`src/rtl/debounced_edge_detector_if.sv`:
```
// rtl/debounced_edge_detector_if.sv - raw sensor inputs and debounced level/pulse outputs
interface debounced_edge_detector_if #(
    parameter int CHANNELS = 2
);
    logic [CHANNELS-1:0] raw_in;
    logic [CHANNELS-1:0] stable;
    logic [CHANNELS-1:0] rise_pulse;
    logic [CHANNELS-1:0] fall_pulse;
    logic [CHANNELS-1:0] edge_pulse;

    // Sensor side / consumer: drives raw inputs, observes levels and pulses.
    modport master (
        output raw_in,
        input  stable,
        input  rise_pulse,
        input  fall_pulse,
        input  edge_pulse
    );

    // Detector side.
    modport slave (
        input  raw_in,
        output stable,
        output rise_pulse,
        output fall_pulse,
        output edge_pulse
    );
endinterface

```
`src/rtl/debounced_edge_detector.sv`:
```
// rtl/debounced_edge_detector.sv - per-channel synchroniser, debouncer and registered edge pulses
module debounced_edge_detector #(
    parameter int CHANNELS        = 2,
    parameter int SYNC_STAGES     = 2,
    parameter int DEBOUNCE_CYCLES = 16,
    parameter int EDGE_MODE       = 0
) (
    input  logic                     clk,
    input  logic                     reset,
    debounced_edge_detector_if.slave bus
);
    localparam int               CNT_W    = $clog2(DEBOUNCE_CYCLES + 1);
    localparam logic [CNT_W-1:0] CNT_LAST = CNT_W'(DEBOUNCE_CYCLES - 1);

    // Mode 2 and any larger value select both polarities for edge_pulse.
    localparam logic SEL_RISE = (EDGE_MODE != 1);
    localparam logic SEL_FALL = (EDGE_MODE != 0);

    for (genvar c = 0; c < CHANNELS; c++) begin : g_ch
        logic [SYNC_STAGES-1:0] r_sync;
        logic                   r_stable;
        logic [CNT_W-1:0]       r_cnt;
        logic                   r_rise;
        logic                   r_fall;
        logic                   r_edge;

        logic w_sync;
        logic w_accept;
        logic w_rise_nxt;
        logic w_fall_nxt;

        assign w_sync     = r_sync[SYNC_STAGES-1];
        // The new level is accepted on the cycle the counter has already seen
        // DEBOUNCE_CYCLES-1 consecutive mismatches and the mismatch persists.
        assign w_accept   = (w_sync != r_stable) && (r_cnt == CNT_LAST);
        assign w_rise_nxt = w_accept & w_sync;
        assign w_fall_nxt = w_accept & ~w_sync;

        // Shift the asynchronous input through the synchroniser chain.
        always_ff @(posedge clk) begin
            if (reset) begin
                r_sync <= '0;
            end else begin
                r_sync <= {r_sync[SYNC_STAGES-2:0], bus.raw_in[c]};
            end
        end

        // Count consecutive mismatches; any return to the stable level restarts the count.
        always_ff @(posedge clk) begin
            if (reset) begin
                r_stable <= 1'b0;
                r_cnt    <= '0;
            end else if (w_sync == r_stable) begin
                r_cnt <= '0;
            end else if (w_accept) begin
                r_stable <= w_sync;
                r_cnt    <= '0;
            end else begin
                r_cnt <= r_cnt + 1'b1;
            end
        end

        // Register the pulses so they line up with the cycle stable takes its new value.
        always_ff @(posedge clk) begin
            if (reset) begin
                r_rise <= 1'b0;
                r_fall <= 1'b0;
                r_edge <= 1'b0;
            end else begin
                r_rise <= w_rise_nxt;
                r_fall <= w_fall_nxt;
                r_edge <= (SEL_RISE & w_rise_nxt) | (SEL_FALL & w_fall_nxt);
            end
        end

        assign bus.stable[c]     = r_stable;
        assign bus.rise_pulse[c] = r_rise;
        assign bus.fall_pulse[c] = r_fall;
        assign bus.edge_pulse[c] = r_edge;
    end
endmodule

```
`src/flat_wrapper.sv`:
```
// flat-port wrapper written by rule: the top's interface ports become plain ports
module debounced_edge_detector_flat 
#(
    parameter int CHANNELS        = 2,
    parameter int SYNC_STAGES     = 2,
    parameter int DEBOUNCE_CYCLES = 16,
    parameter int EDGE_MODE       = 0
)
  (clk, reset, bus_raw_in, bus_stable, bus_rise_pulse, bus_fall_pulse, bus_edge_pulse);
  debounced_edge_detector_if #(.CHANNELS(CHANNELS)) bus_i ();
  input  logic clk;
  input  logic reset;
  input wire logic [$bits(bus_i.raw_in)-1:0] bus_raw_in;
  output wire logic [$bits(bus_i.stable)-1:0] bus_stable;
  output wire logic [$bits(bus_i.rise_pulse)-1:0] bus_rise_pulse;
  output wire logic [$bits(bus_i.fall_pulse)-1:0] bus_fall_pulse;
  output wire logic [$bits(bus_i.edge_pulse)-1:0] bus_edge_pulse;
  assign bus_i.raw_in = bus_raw_in;
  assign bus_stable = bus_i.stable;
  assign bus_rise_pulse = bus_i.rise_pulse;
  assign bus_fall_pulse = bus_i.fall_pulse;
  assign bus_edge_pulse = bus_i.edge_pulse;
  debounced_edge_detector #(.CHANNELS(CHANNELS), .SYNC_STAGES(SYNC_STAGES), .DEBOUNCE_CYCLES(DEBOUNCE_CYCLES), .EDGE_MODE(EDGE_MODE)) u_core (.clk(clk), .reset(reset), .bus(bus_i));
endmodule
```
`config.mk`:
```
export PLATFORM = asap7
export DESIGN_NAME = debounced_edge_detector_flat
export DESIGN_NICKNAME = d
export VERILOG_FILES = /design/src/rtl/debounced_edge_detector_if.sv /design/src/rtl/debounced_edge_detector.sv /design/src/flat_wrapper.sv
export SDC_FILE = /design/constraint.sdc
export NUM_CORES = 1
export LEC_CHECK = 0
export ABC_AREA = 1
export BUFFER_PORTS_ARGS = -buffer_cell BUFx4_ASAP7_75t_R
export CAP_MARGIN = 20
export CORE_ASPECT_RATIO = 1.1
export CORE_MARGIN = 1.5
export CORE_UTILIZATION = 40
export CORNER = BC
export DETAILED_ROUTE_END_ITERATION = 8
export PLACE_DENSITY = 0.58
export SYNTH_ARGS = -nofsm -noshare
export SYNTH_HDL_FRONTEND = slang
export SYNTH_SLANG_ARGS = --single-unit
```
`constraint.sdc`:
```
# times in ps, capacitances in fF
create_clock -name clk -period 282 [get_ports clk]
set_clock_uncertainty 15 [all_clocks]
set_input_delay 14.1 -clock clk [delete_from_list [all_inputs] [get_ports clk]]
set_output_delay 14.1 -clock clk [all_outputs]
set_load 5 [all_outputs]
```
==> flow_metrics.env <==
export IMPL_drive_above_1_share_pct=37.4
export IMPL_syn_inst=95
export IMPL_cts_sinks=20
export IMPL_yosysSeqAreaShare_pct=47.0
export IMPL_fin_setup_tns_ps=0
export IMPL_start_util_pct=41.4
export IMPL_fin_ws_ps=137
export IMPL_cts_clk_slew_worst_paths_ps=26
export IMPL_comb_power_share_pct=5.0
export IMPL_cp_arrival_ps=116
export IMPL_avgSynthCellArea_um2=0.131
export IMPL_placed_cells=139
export IMPL_postCtsSetupBuffers=0
export IMPL_ctsResizeCount=0
export IMPL_die_area_um2=73.5
export IMPL_drv_cap=0
export IMPL_regToRegSetupSlack_ps=139
export IMPL_fin_cells=149
export IMPL_ys_ff_latch=20
export IMPL_yosysWarnings=1
export IMPL_endpoint_kind="output port"
export IMPL_via_count=657
export IMPL_max_clock_freq_mhz=6880
export IMPL_grt_usage_pct=2.80
export IMPL_synthTopCellsByArea="DFFHQNx1 47%, AND3x1 6.3%, INVx1 5.6%"
export IMPL_htree_levels=1
export IMPL_row_count=21
export IMPL_finalSetupViolations=0
export IMPL_drv_slew=0
export IMPL_dpl_hpwl_um=115
export IMPL_grt_max_degree=12
export IMPL_route_detailed_drc=0
export IMPL_power_frac_seq_pct=62.6
export IMPL_synth_area_um2=12.4
export IMPL_syn_to_final_growth_pct=19.7
export IMPL_r2r_end="u_core.g_ch[0].r_fall"
export IMPL_holdBufCountCts=6
export IMPL_clockRootBuffer="BUFx2"
export IMPL_synth_top_area_cell="DFFHQNx1"
export IMPL_drtAntennaViolNets=0
export IMPL_synth_top_area_share_pct=47.0
export IMPL_worstHoldPathCells=4
export IMPL_r2r_start="u_core.g_ch[0].r_cnt[0]"
export IMPL_dp_slack_ps=136
export IMPL_fin_area_um2=14.9
export IMPL_irDropWorstVdd_uv=3790
export IMPL_p_leak_nw=8.57
export IMPL_die_h_um=8.84
export IMPL_synth_nets=99
export IMPL_power_density_nw_per_um2=11700
export IMPL_r2r_cells=4
export IMPL_clock_latency_ps=34
export IMPL_firstDrtPassIters=2
export IMPL_status="complete, no violations"
export IMPL_port_buffers=11
export IMPL_p_sw_uw=38.4
export IMPL_grt_overflow=0
export IMPL_hold_viol=0
export IMPL_critPathKind="flop to output port"
export IMPL_grt_pass1_wl_um=261
export IMPL_tightestPinTransition_ps=40.3
export IMPL_cts_made_buffers=3
export IMPL_clockPowerShare_pct=32.4
export IMPL_first_iter_violations=15
export IMPL_dpl_instance_area_um2=14.1
export IMPL_rsz0062_at_grt="no"
export IMPL_cp_start_kind="flop"
export IMPL_final_period_utilization_pct=51.5
export IMPL_power_share_switching_pct=22.2
export IMPL_cts_tree="done"
export IMPL_nets=112
export IMPL_whs_endpoint="u_core.g_ch[0].r_stable"
export IMPL_vias_per_cell=4.41
export IMPL_routedWlPerCell_um=1.01
export IMPL_die_w_um=8.31
export IMPL_worstPathRequired_ps=253
export IMPL_synth_cell_types=21
export IMPL_gp_congestion=0.476
export IMPL_internal_power_uw=135
export IMPL_critPathMaxFanout=3
export IMPL_pin_count=12
export IMPL_antennaDiodeCount=0
export IMPL_grt_pass1_vias=644
export IMPL_clockBufferDepth=2
export IMPL_core_area_um2=30.0
export IMPL_relSlewSlack_pct=87.4
export IMPL_min_period_ps=145
export IMPL_finalPower_uw=173
export IMPL_wl_um=150
export IMPL_hold_start="reset"
export IMPL_min_path_type="input port to flop"
worst max path at each step:
stage                                  startpoint                    end  slack (ps)  depth (start not counted)
after floorplan           u_core.g_ch[0].r_cnt[0]  u_core.g_ch[0].r_fall         140                          4
after global placement    u_core.g_ch[0].r_cnt[0]  u_core.g_ch[0].r_rise         137                          4
after detailed placement  u_core.g_ch[0].r_cnt[0]  u_core.g_ch[0].r_fall         136                          4
after CTS                 u_core.g_ch[0].r_stable          bus_stable[0]         136                          2
after global routing      u_core.g_ch[0].r_stable          bus_stable[0]         132                          2
final                     u_core.g_ch[0].r_stable          bus_stable[0]         137                          2
per-layer routing:
metal	GRT usage, %	wire length [um]	vias to the layer above
M4	1.36	11	8
M2	6.32	70	331
M6	0	0	0
M7	0	0	-
M5	1.36	4	0
M1	-	-	299
M3	4.82	64	19
cell type report:
class                      count  area [um2]
multi-input combinational     45        4.87
timing repair buffer          17        1.56
sequential                    20        5.83
fill                         157        15.1
clock buffer                   4       0.335
tap                           42        1.22
inverter                      21        1.04
power by group through the flow:
stage	Combinational, mW	Clock (mW)	Sequential (mW)
finish	0.00860	0.0561	0.108
global route	0.00901	0.0596	0.109
CTS	0.00865	0.0575	0.108
detailed placement	0.00684	0	0.113
global placement	0.00684	0	0.113
floorplan	0.00538	0	0.113
synthesized netlist by cell type (all sizes together):
| cell | count |
|---|---|
| AND2 | 4 |
| AND3 | 11 |
| AO21 | 1 |
| AOI21 | 3 |
| BUF | 9 |
| DFFHQN | 20 |
| INV | 21 |
| NAND2 | 9 |
| NAND3 | 1 |
| NOR2 | 8 |
| NOR3 | 2 |
| OAI21 | 3 |
| XNOR2 | 1 |
| XOR2 | 2 |
critical path: stages (launching register included):
cell,delay (ps)
DFFHQNx1,48
INVx3,11
BUFx4,22
flip-flops by register name (all words and copies together) (netlist names):
signal,cells
u_core.g_ch.r_cnt,10
u_core.g_ch.r_fall,2
u_core.g_ch.r_rise,2
u_core.g_ch.r_stable,2
u_core.g_ch.r_sync,4
stage by stage:
step	hold slack, ps	utilization, %
6_report	0.292	49.5
3_5_place_dp	15.4	46.9
4_1_cts	0.576	49.5
5_1_grt	1.05	49.5
2_1_floorplan	1.25	-
3_3_place_gp	15.3	46.9
layout by cell type, fill, tap and decap left out, drive strengths merged:
cell type,synthesis,final
AO21,1,1
AND2,4,4
INV,21,21
XOR2,2,2
NAND2,9,9
DFFHQN,20,20
OAI21,3,3
BUF,9,21
NAND3,1,1
XNOR2,1,1
NOR3,2,2
AOI21,3,3
AND3,11,11
NOR2,8,8
logic make-up (layout without fill, tap and decap cells):
logic type,after synthesis,count (layout),share of synthesized area (%)
and+or+nand+nor,35,35,29.0
AOI/OAI and AO/OA,7,7,6.35
xor gates and xnor gates,3,3,3.88
buffers and inverters,30,42,13.7
DFF,20,20,47.0
Power figures use the tool's default switching activity.
